### src/rtl/sram_arb_pkg.sv
// Shared types and constants for the SRAM arbiter between video scan-out and CPU.
package sram_arb_pkg;

    localparam int DEFAULT_AW = 14;
    localparam int DW         = 16;

    typedef enum logic [1:0] {
        OWN_NONE = 2'd0,
        OWN_VID  = 2'd1,
        OWN_CPU  = 2'd2
    } owner_e;

endpackage

### src/rtl/sram_arb_return.sv
// Read-return pipeline: carries the owner of each issued access for one cycle,
// then steers the SRAM pad data into that owner's rdata with a one-cycle rvalid.
module sram_arb_return
    import sram_arb_pkg::*;
(
    input  logic          clk_core,
    input  logic          reset,
    input  owner_e        issue_owner,
    input  logic [DW-1:0] sram_to_host,
    output logic          vid_rvalid,
    output logic [DW-1:0] vid_rdata,
    output logic          cpu_rvalid,
    output logic [DW-1:0] cpu_rdata
);

    owner_e owner_q;

    // owner_q lines up with the access currently on the pads; data is captured as that cycle ends
    always_ff @(posedge clk_core) begin
        if (reset) begin
            owner_q    <= OWN_NONE;
            vid_rvalid <= 1'b0;
            vid_rdata  <= '0;
            cpu_rvalid <= 1'b0;
            cpu_rdata  <= '0;
        end else begin
            owner_q    <= issue_owner;
            vid_rvalid <= (owner_q == OWN_VID);
            cpu_rvalid <= (owner_q == OWN_CPU);
            if (owner_q == OWN_VID) begin
                vid_rdata <= sram_to_host;
            end
            if (owner_q == OWN_CPU) begin
                cpu_rdata <= sram_to_host;
            end
        end
    end

endmodule

### src/rtl/sram_arbiter.sv
// Two-port arbiter for the shared asynchronous SRAM: video has priority, the CPU is
// forced through after MAX_STALL lost cycles, and a write-to-read turnaround is optional.
module sram_arbiter
    import sram_arb_pkg::*;
#(
    parameter int AW         = DEFAULT_AW,
    parameter int MAX_STALL  = 3,
    parameter int TURNAROUND = 1
) (
    input  logic          clk_core,
    input  logic          reset,
    input  logic          vid_req,
    input  logic [AW-1:0] vid_addr,
    output logic          vid_gnt,
    output logic          vid_rvalid,
    output logic [DW-1:0] vid_rdata,
    input  logic          cpu_req,
    input  logic          cpu_we,
    input  logic [AW-1:0] cpu_addr,
    input  logic [DW-1:0] cpu_wdata,
    output logic          cpu_gnt,
    output logic          cpu_rvalid,
    output logic [DW-1:0] cpu_rdata,
    output logic [AW-1:0] sram_a,
    output logic          sram_wr,
    output logic [DW-1:0] host_to_sram,
    input  logic [DW-1:0] sram_to_host
);

    localparam int SW = (MAX_STALL > 0) ? $clog2(MAX_STALL + 1) : 1;
    localparam logic [SW-1:0] STALL_MAX = SW'(MAX_STALL);

    logic [SW-1:0] stall_cnt;
    logic          turn_active;
    logic          vid_blocked;
    logic          cpu_blocked;
    logic          force_cpu;
    owner_e        issue_owner;

    assign turn_active = (TURNAROUND != 0) && sram_wr;
    assign vid_blocked = turn_active;
    assign cpu_blocked = turn_active && !cpu_we;
    assign force_cpu   = cpu_req && (stall_cnt == STALL_MAX);

    always_comb begin
        vid_gnt     = 1'b0;
        cpu_gnt     = 1'b0;
        issue_owner = OWN_NONE;
        if (!reset) begin
            if (force_cpu && !cpu_blocked) begin
                cpu_gnt = 1'b1;
            end else if (vid_req && !vid_blocked) begin
                vid_gnt = 1'b1;
            end else if (cpu_req && !cpu_blocked) begin
                cpu_gnt = 1'b1;
            end
        end
        if (vid_gnt) begin
            issue_owner = OWN_VID;
        end else if (cpu_gnt && !cpu_we) begin
            issue_owner = OWN_CPU;
        end
    end

    // Turnaround-blocked cycles count as lost cycles for the CPU as well
    always_ff @(posedge clk_core) begin
        if (reset) begin
            stall_cnt <= '0;
        end else if (!cpu_req || cpu_gnt) begin
            stall_cnt <= '0;
        end else if (stall_cnt != STALL_MAX) begin
            stall_cnt <= stall_cnt + 1'b1;
        end
    end

    always_ff @(posedge clk_core) begin
        if (reset) begin
            sram_a       <= '0;
            sram_wr      <= 1'b0;
            host_to_sram <= '0;
        end else if (vid_gnt) begin
            sram_a       <= vid_addr;
            sram_wr      <= 1'b0;
            host_to_sram <= cpu_wdata;
        end else if (cpu_gnt) begin
            sram_a       <= cpu_addr;
            sram_wr      <= cpu_we;
            host_to_sram <= cpu_wdata;
        end else begin
            sram_wr      <= 1'b0;
        end
    end

    sram_arb_return u_return (
        .clk_core     (clk_core),
        .reset        (reset),
        .issue_owner  (issue_owner),
        .sram_to_host (sram_to_host),
        .vid_rvalid   (vid_rvalid),
        .vid_rdata    (vid_rdata),
        .cpu_rvalid   (cpu_rvalid),
        .cpu_rdata    (cpu_rdata)
    );

endmodule
### config.mk
export PLATFORM = asap7
export DESIGN_NAME = sram_arbiter
export DESIGN_NICKNAME = d
export VERILOG_FILES = /design/src/rtl/sram_arb_pkg.sv /design/src/rtl/sram_arb_return.sv /design/src/rtl/sram_arbiter.sv
export SDC_FILE = /design/constraint.sdc
export NUM_CORES = 1
export LEC_CHECK = 0
export ABC_AREA = 0
export BUFFER_PORTS_ARGS = -buffer_cell BUFx4_ASAP7_75t_R
export CAP_MARGIN = 20
export CORE_ASPECT_RATIO = 1.2
export CORE_MARGIN = 1
export CORE_UTILIZATION = 29
export CORNER = WC
export CTS_BUF_LIST = BUFx16f_ASAP7_75t_R
export CTS_CLUSTER_DIAMETER = 8
export DETAILED_ROUTE_END_ITERATION = 6
export PLACE_DENSITY = 0.63
export SYNTH_ARGS = -nofsm -noshare
export SYNTH_HDL_FRONTEND = slang
export SYNTH_HIERARCHICAL = 1
export SYNTH_MINIMUM_KEEP_SIZE = 0
export SYNTH_SLANG_ARGS = --single-unit
export TNS_END_PERCENT = 20
### constraint.sdc
# times in ps, capacitances in fF
create_clock -name clk_core -period 700 [get_ports clk_core]
set_input_delay 140 -clock clk_core [delete_from_list [all_inputs] [get_ports clk_core]]
set_output_delay 140 -clock clk_core [all_outputs]
set_load 0.5 [all_outputs]
==> metrics.csv, run 1 <==
stage,metric,value,unit
cts,cts_setup_buffers,0,
grt,track_usage,0.0603,
layout,most-common-layout-cells,"BUFx4, INVx1, DFFHQNx1",
route,m2_length,425,µm
timing,hold_violations,0,
yosys,synthFlopType,DFFHQNx1,
hold_path,holdCritPathClass,register to register,
cts,postCtsResizedCells,0,
route,finalWirelength,1.11,mm
layout,finish.utilization,0.376,
yosys,synth.net_count,428,
timing,worstMarginPinSlew,251,ps
yosys,yosys_warnings,33,
floorplanning,initial_utilization,0.293,
timing,rsz0062_at_grt,no,
status,outcome,"complete, no violations",
cts,cts-root-buf,BUFx16f,
layout,final_area,64.6,µm²
floorplanning,dieHeight,16.4,µm
timing,drv_slew,0,
power,ir_drop,1.24,mV
layout,layout_commonest_cell,BUFx4,
yosys,async_reset_ff_frac,0,
layout,fillers,817,
setup_path,setup.worst_path.end_class,output port,
route,drc,0,
route,m3_wirelength,495,µm
floorplanning,placementRows,53,
cts,cts_tree,done,
route,antenna_left,0,
timing,fmax,1890,MHz
route,viasPerCell,6.04,
floorplanning,die_area,230,µm²
yosys,yosys.cell_types.count,25,
yosys,synth_area_per_cell,0.139,µm²
power,p_leak,871,nW
grt,grt_pass1_vias,3428,
setup_path,cp-start-kind,input port,
setup_path,arrival,389,ps
placed_design,port_buffers,131,
layout,nets,517,
yosys,ys_seq_elements,69,
setup_path,crit_required,560,ps
setup_path,crit_fanout,20,
floorplanning,core_area,172,µm²
yosys,ys_seq_area_frac,0.400,
route,m4RoutedLength,113,µm
cts,ctsHoldBuffers,0,
cts,worstSkewPairLatency,65,ps
yosys,syn_area,50.3,µm²
layout,final_layout_size_suffix_gt1_frac,0.523,
floorplanning,ios,132,
route,routed-via-count,3400,
placed_design,dpl.hpwl,844,µm
route,wire_per_inst,1.97,µm
yosys,syn_inst,363,
cts,clockBufferDepth,2,
layout,antenna_cells,0,
placed_design,dpl_worst_slack,169,ps
placed_design,dpl-instance-area,60.8,µm²
setup_path,setup.worst_path.class,input port to output port,
timing,finalSetupTns,0,ps
timing,min_period,529,ps
power,pwr_density_cell,4100,mW/mm²
cts,clkSlewWorstSetupHoldPaths,16,ps
route,firstDrtPassIters,4,
cts,cts_sinks,69,
timing,finalSetupViolCount,0,
timing,fin_ws,171,ps
timing,post-route-period-util,0.756,
cts,cts_inserted_buffers,9,
run,maxCapViolCount,0,
grt,grt_pass1_wl,1.74,mm
timing,slew_headroom,0.215,
timing,clock_skew,4.61,ps
route,drtIter0Drc,80,
grt,grt_max_degree,37,
cts,h-tree-depth,3,
grt,overflow,0,
floorplanning,die_w,14.0,µm
placed_design,gp_congestion,0.538,
layout,area_growth,28.2,%
==> registers in the layout, summed over array words and instances, names as in the netlist, 2 cells and up <==
register,flops
host_to_sram,16
u_return/cpu_rdata,16
u_return/vid_rdata,16
sram_a,14
stall_cnt,2
u_return/owner_q,2
==> stage by stage <==
| step | instances | total power [W] | hold WS, ps |
|---|---|---|---|
| 2_1_floorplan | 363 | 0.000128 | 82.5 |
| 3_3_place_gp | 547 | 0.000143 | 86.2 |
| 3_5_place_dp | 547 | 0.000143 | 85.3 |
| 4_1_cts | 563 | 0.000267 | 87.0 |
| 5_1_grt | 563 | 0.000273 | 91.5 |
| 6_report | 563 | 0.000265 | 86.6 |
==> routing by layer <==
metal  GRT usage  part of all wire  up-vias
M7             0                 0        -
M6             0                 0        0
M5        0.0279             0.066        0
M4        0.0349              0.10       80
M3         0.109              0.45      223
M2         0.126              0.38     1730
M1             -                 -     1367
==> path summary, 6_finish.rpt <==
path,slack [ps],start,endpoint,cells after the start
worst min-delay path,87,host_to_sram[9],host_to_sram[9],1
worst max-delay path,171,reset,vid_gnt,4
worst max register to register,247,sram_wr,host_to_sram[10],3
worst min register to register,87,host_to_sram[9],host_to_sram[9],1
==> cell type report <==
class                      instances  area [µm²]  area share
inverter                          90        4.05      0.0628
multi-input combinational        147        19.9       0.308
clock buffer                      10        3.21      0.0497
clock inverter                     6       0.539     0.00836
timing repair buffer             135        13.7       0.212
tap                              106        3.09      0.0479
sequential                        69        20.1       0.312
==> synthesized netlist by cell type (2+ instances only) <==
cell type / instances / area, µm²
OA221x2: 14 / 3.27
BUFx6f: 19 / 2.77
AND4x1: 2 / 0.204
OR3x1: 31 / 2.71
BUFx2: 25 / 1.82
NOR2x1: 4 / 0.350
OA21x2: 3 / 0.306
AOI211x1: 16 / 2.80
BUFx12f: 3 / 0.787
BUFx3: 9 / 0.787
AND3x1: 3 / 0.262
DFFHQNx1: 69 / 20.1
INVx1: 88 / 3.85
NAND2x1: 3 / 0.262
OA31x2: 14 / 3.06
OA211x2: 48 / 5.60
AND2x2: 4 / 0.350
==> cell families (layout without fill, tap and decap cells) <==
| logic type | after synthesis | after routing | synth area share |
|---|---|---|---|
| compound gates | 97 | 97 | 0.306 |
| flops | 69 | 69 | 0.400 |
| buf+inv | 147 | 241 | 0.205 |
| simple gates | 50 | 50 | 0.0895 |
==> power by group <==
group          leakage [nW]  internal (W)  switching [W]  total (W)
sequential              189     0.0000992     0.00000261   0.000102
clock                  79.6     0.0000801      0.0000441   0.000124
combinational           603     0.0000232      0.0000150  0.0000388
total                   871      0.000202      0.0000617   0.000265
==> worst max-delay path, stage by stage <==
cell and delay (ps):
BUFx4 60, AO211x2 100, INVx1 34, BUFx4 48
(Power assumes the default switching activity.)
==> run 2, diff against run 1 <==
ABC_AREA = 1   (was 0)
PLACE_DENSITY = 0.64   (was 0.63)
clock period = 430 ps   (was 700 ps; I/O delays follow)
==> metrics.csv, run 2 <==
stage,metric,value,unit
timing,rsz0062_at_grt,yes,
placed_design,port_buffers,131,
cts,h-tree-depth,3,
yosys,synthTopCellsByArea,"DFFHQNx1, NAND3x1, OAI21x1, AOI21x1, NOR2x2",
timing,min_period,416,ps
grt,grt_pass1_vias,4033,
yosys,synth_area_leader_cell,DFFHQNx1,
layout,antenna_cells,0,
layout,largest_registers,"host_to_sram x16, u_return/cpu_rdata x16, u_return/vid_rdata x16",
cts,clockBufferDepth,2,
route,wire_per_inst,1.77,µm
setup_path,worstSetupEndpoint,cpu_gnt,
cts,cts-root-buf,BUFx16f,
hold_path,holdCritPathClass,input port to register,
route,antenna_left,0,
run,maxCapViolCount,0,
route,routed-via-count,3877,
timing,finalSetupViolCount,0,
yosys,ys_seq_elements,69,
yosys,synth_area_per_cell,0.142,µm²
placed_design,dpl.hpwl,966,µm
layout,layout_commonest_cell,BUFx4,
floorplanning,dieHeight,17.8,µm
placed_design,post-place-cells,654,
setup_path,crit_required,344,ps
floorplanning,ios,132,
timing,drv_slew,0,
status,outcome,"complete, no violations",
placed_design,gp_congestion,0.534,
timing,fmax,2400,MHz
placed_design,dpl-instance-area,73.7,µm²
layout,fin_cells,675,
timing,hold_violations,0,
grt,track_usage,0.0575,
floorplanning,placementRows,58,
route,finalWirelength,1.20,mm
route,drc,0,
timing,clock_skew,4.32,ps
grt,grt_max_degree,50,
cts,clkSlewWorstSetupHoldPaths,15,ps
floorplanning,die_w,15.2,µm
route,firstDrtPassIters,3,
floorplanning,initial_utilization,0.293,
setup_path,setup.worst_path.end_class,output port,
setup_path,rrSetupSlack,33,ps
power,ir_drop,2.45,mV
setup_path,crit_fanout,5,
cts,ctsHoldBuffers,0,
cts,cts_tree,done,
cts,worstSkewPairLatency,65,ps
layout,regArea,20.2,µm²
setup_path,cp-start-kind,register,
power,p_leak,1050,nW
layout,final_area,77.9,µm²
layout,multiInputGateArea,31.4,µm²
timing,worstMarginPinSlew,235,ps
layout,nets,619,
yosys,yosys.cell_types.count,22,
yosys,yosys_warnings,33,
cts,postCtsResizedCells,0,
yosys,syn_area,60.2,µm²
timing,slew_headroom,0.266,
grt,overflow,0,
yosys,synth_top_cell_area_share,0.334,
layout,final_layout_size_suffix_gt1_frac,0.406,
grt,grt_pass1_wl,2.00,mm
layout,area_growth,29.3,%
yosys,ys_seq_area_frac,0.334,
route,drtIter0Drc,88,
yosys,async_reset_ff_frac,0,
floorplanning,core_area,205,µm²
setup_path,arrival,330,ps
yosys,synth.net_count,490,
setup_path,cp-startpoint,sram_wr,
setup_path,reg2reg_from,stall_cnt[1],
hold_path,hold_depth,2,
setup_path,setup.worst_path.class,register to output port,
yosys,synth_common_cells,"DFFHQNx1, NAND3x1, OAI21x1, AOI21x1, INVx1",
yosys,synthFlopType,DFFHQNx1,
hold_path,worstHoldStart,cpu_we,
yosys,syn_inst,425,
cts,cts_sinks,69,
timing,post-route-period-util,0.968,
cts,cts_inserted_buffers,9,
route,viasPerCell,5.74,
layout,fillers,935,
yosys,synth_most_common_cell,DFFHQNx1,
layout,most-common-layout-cells,"BUFx4, DFFHQNx1, NAND3x1",
setup_path,reg2reg_depth,7,
floorplanning,die_area,270,µm²
power,pwr_density_cell,5750,mW/mm²
setup_path,r2r-end,host_to_sram[14],
run 2: cell types whose count changed after synthesis, moves of 16 or more:
cell,change
AOI211x1,-16
AOI21x1,+50
BUFx2,-18
INVx1,-44
INVx2,+19
NAND2x1,+30
NAND3x1,+63
NOR2x2,+22
OA211x2,-48
OAI21x1,+59
OR3x1,-31
run 2: where the power goes:
group / total, W / switching (W) / internal, W
registers: 0.000164 / 0.00000317 / 0.000161
logic: 0.0000795 / 0.0000416 / 0.0000371
clock network: 0.000203 / 0.0000649 / 0.000138
total: 0.000447 / 0.000110 / 0.000337
run 2: how the worst min path moves through the flow:
stage,endpoint
after global placement,stall_cnt[1]
after detailed placement,stall_cnt[1]
final,sram_wr
after global routing,sram_wr
after CTS,sram_wr
after floorplan,stall_cnt[1]
run 2: logic make-up after synthesis:
kind of cell | count (synthesis) | synth area share
compound gates | 111 | 0.214
buf+inv | 105 | 0.145
flops | 69 | 0.334
simple gates | 140 | 0.307
run 2: area by class of cell:
class	count	share of cell area
Sequential cell	69	0.259
Tap cell	116	0.0434
Multi-Input combinational cell	251	0.403
Clock inverter	5	0.00337
Timing Repair Buffer	149	0.193
Inverter	74	0.0528
Clock buffer	11	0.0453
run 2: stage by stage:
stage	total power [W]	hold slack, ps	setup slack, ps	utilization	setup TNS [ps]
2_1_floorplan	0.000220	80.9	14.2	-	0
3_3_place_gp	0.000247	84.0	32.3	0.359	0
3_5_place_dp	0.000248	83.4	23.5	0.359	0
4_1_cts	0.000452	63.4	3.49	0.377	0
5_1_grt	0.000461	63.5	-4.46	0.379	-4.46
6_report	0.000447	65.9	13.7	0.379	0
run 2: critical path, cell delays in order, from the launching register on:
cell	delay [ps]
DFFHQNx1	100
AND2x2	49
NAND2x1	35
NAND2x2	27
INVx1	18
BUFx4	34
run 2: what timing repair did:
action	4_1_cts	5_1_grt
pin swaps	0	1
cloned	0	0
endpoints found under the setup margin	1	5
setup buffers	1	4
run 2: per-layer routing:
metal / GRT usage / routed length [µm] / vias up
M7: 0 / 0 / -
M6: 0 / 0 / 0
M5: 0.0209 / 39 / 0
M4: 0.0287 / 124 / 45
M3: 0.110 / 561 / 200
M2: 0.124 / 473 / 2024
M1: - / - / 1608
==> run 3, diff against run 2 <==
CTS_BUF_LIST = unset   (was BUFx16f_ASAP7_75t_R)
==> metrics.csv, run 3 (synthesis results as in run 2) <==
stage,metric,value,unit
grt,track_usage,0.0580,
setup_path,arrival,339,ps
placed_design,port_buffers,131,
floorplanning,placementRows,58,
layout,largest_registers,"host_to_sram x16, u_return/cpu_rdata x16, u_return/vid_rdata x16",
route,viasPerCell,5.75,
timing,slew_headroom,0.289,
setup_path,crit_path_frequent_cell,NAND2x2,
timing,clock_skew,6.13,ps
timing,min_period,425,ps
setup_path,setup.worst_path.class,register to output port,
layout,finish.utilization,0.375,
layout,nets,623,
setup_path,crit_chain,AND2x2 -> NAND2x2 -> NAND2x2 -> INVx1 -> BUFx4,
grt,overflow,0,
power,pwr_density_cell,4970,mW/mm²
power,p_leak,1030,nW
setup_path,cp-start-kind,register,
route,m2_length,468,µm
route,antenna_left,0,
cts,cts_tree,done,
floorplanning,die_area,270,µm²
floorplanning,initial_utilization,0.293,
route,wire_per_inst,1.78,µm
setup_path,setup.worst_path.end_class,output port,
route,m4RoutedLength,128,µm
timing,finalSetupViolCount,0,
route,drc,0,
timing,post-route-period-util,0.989,
setup_path,crit_required,344,ps
hold_path,holdCritPathClass,input port to register,
route,drtIter0Drc,93,
timing,fin_hold_ws,35.1,ps
floorplanning,core_area,205,µm²
grt,grt_max_degree,50,
placed_design,gp_congestion,0.534,
timing,drv_slew,0,
cts,clkSlewWorstSetupHoldPaths,34,ps
floorplanning,ios,132,
setup_path,cpPeakStageDelay,107,ps
route,firstDrtPassIters,2,
layout,antenna_cells,0,
timing,hold_violations,0,
grt,grt_pass1_vias,4066,
grt,grt_pass1_wl,2.02,mm
route,routed-via-count,3903,
floorplanning,die_w,15.2,µm
cts,cts_inserted_buffers,9,
layout,layout_commonest_cell,BUFx4,
layout,area_growth,27.8,%
timing,fmax,2350,MHz
floorplanning,dieHeight,17.8,µm
timing,rsz0062_at_grt,yes,
status,outcome,"complete, no violations",
placed_design,dpl.hpwl,966,µm
setup_path,slowest_stage,DFFHQNx1,
cts,h-tree-depth,3,
cts,cts_sinks,69,
cts,cts-root-buf,BUFx4,
route,routed.top_layer,M5,
power,ir_drop,1.89,mV
run,maxCapViolCount,0,
cts,clockBufferDepth,2,
route,finalWirelength,1.21,mm
layout,most-common-layout-cells,"BUFx4, DFFHQNx1, NAND3x1",
setup_path,crit_fanout,5,
layout,final_layout_size_suffix_gt1_frac,0.419,
cts,worstSkewPairLatency,91,ps
timing,worstMarginPinSlew,228,ps
route,m3_wirelength,570,µm
timing,finalSetupTns,0,ps
power,p_total,0.000383,W
## run 3: changes by cell type in the layout (fill, tap and decap cells not counted), moves of 2 or more
cell,change
BUFx10,+2
BUFx16f,-11
BUFx2,+5
BUFx24,+2
BUFx4,+8
INVx1,-4
## run 3: final timing paths
kind              depth (start not counted)                  start  slack [ps]               endpoint
setup / recovery                          5                sram_wr           5                cpu_gnt
hold / removal                            2                 cpu_we          35                sram_wr
setup reg to reg                          8                sram_wr          20             sram_a[13]
hold reg to reg                           3  u_return/vid_rdata[6]          92  u_return/vid_rdata[6]
## run 3: metrics by stage
stage | setup WS, ps | area [µm²] | cells
final | 4.58 | 77.0 | 679
after global placement | 32.3 | 73.7 | 654
after global routing | -12.1 | 77.0 | 679
after detailed placement | 23.5 | 73.7 | 654
after CTS | 1.68 | 76.8 | 677
after floorplan | 14.2 | 60.2 | 425
## run 3: power breakdown
| part | internal (W) | total (W) | switching, W |
|---|---|---|---|
| combinational | 0.0000378 | 0.0000805 | 0.0000419 |
| sequential | 0.000159 | 0.000162 | 0.00000316 |
| clock | 0.0000878 | 0.000140 | 0.0000521 |
| total | 0.000284 | 0.000383 | 0.0000972 |
## run 3: worst max-delay path, delay by kind of cell, from the launching register on
| kind | cells | cell delay, ps |
|---|---|---|
| buf+inv | 2 | 47 |
| flops | 1 | 107 |
| simple gates | 3 | 93 |
## run 3: layer usage
metal,track usage,vias up
M1,-,1616
M2,0.126,2049
M3,0.110,193
M4,0.0287,45
M5,0.0205,0
M6,0,0
M7,0,-
## run 3: final cells by class
type,count,area (µm²)
clock buffers,16,2.46
fillers,936,129
inverters,74,4.14
multi-input cells,251,31.5
flip-flops and latches,69,20.2
well taps,116,3.38
repair buffers,153,15.3
## run 3: timing repair
item,in CTS,in global routing
hold buffers,0,0
endpoints found under the setup margin,2,15
resized for setup,4,2
pin swaps,8,2
setup buffers,7,2
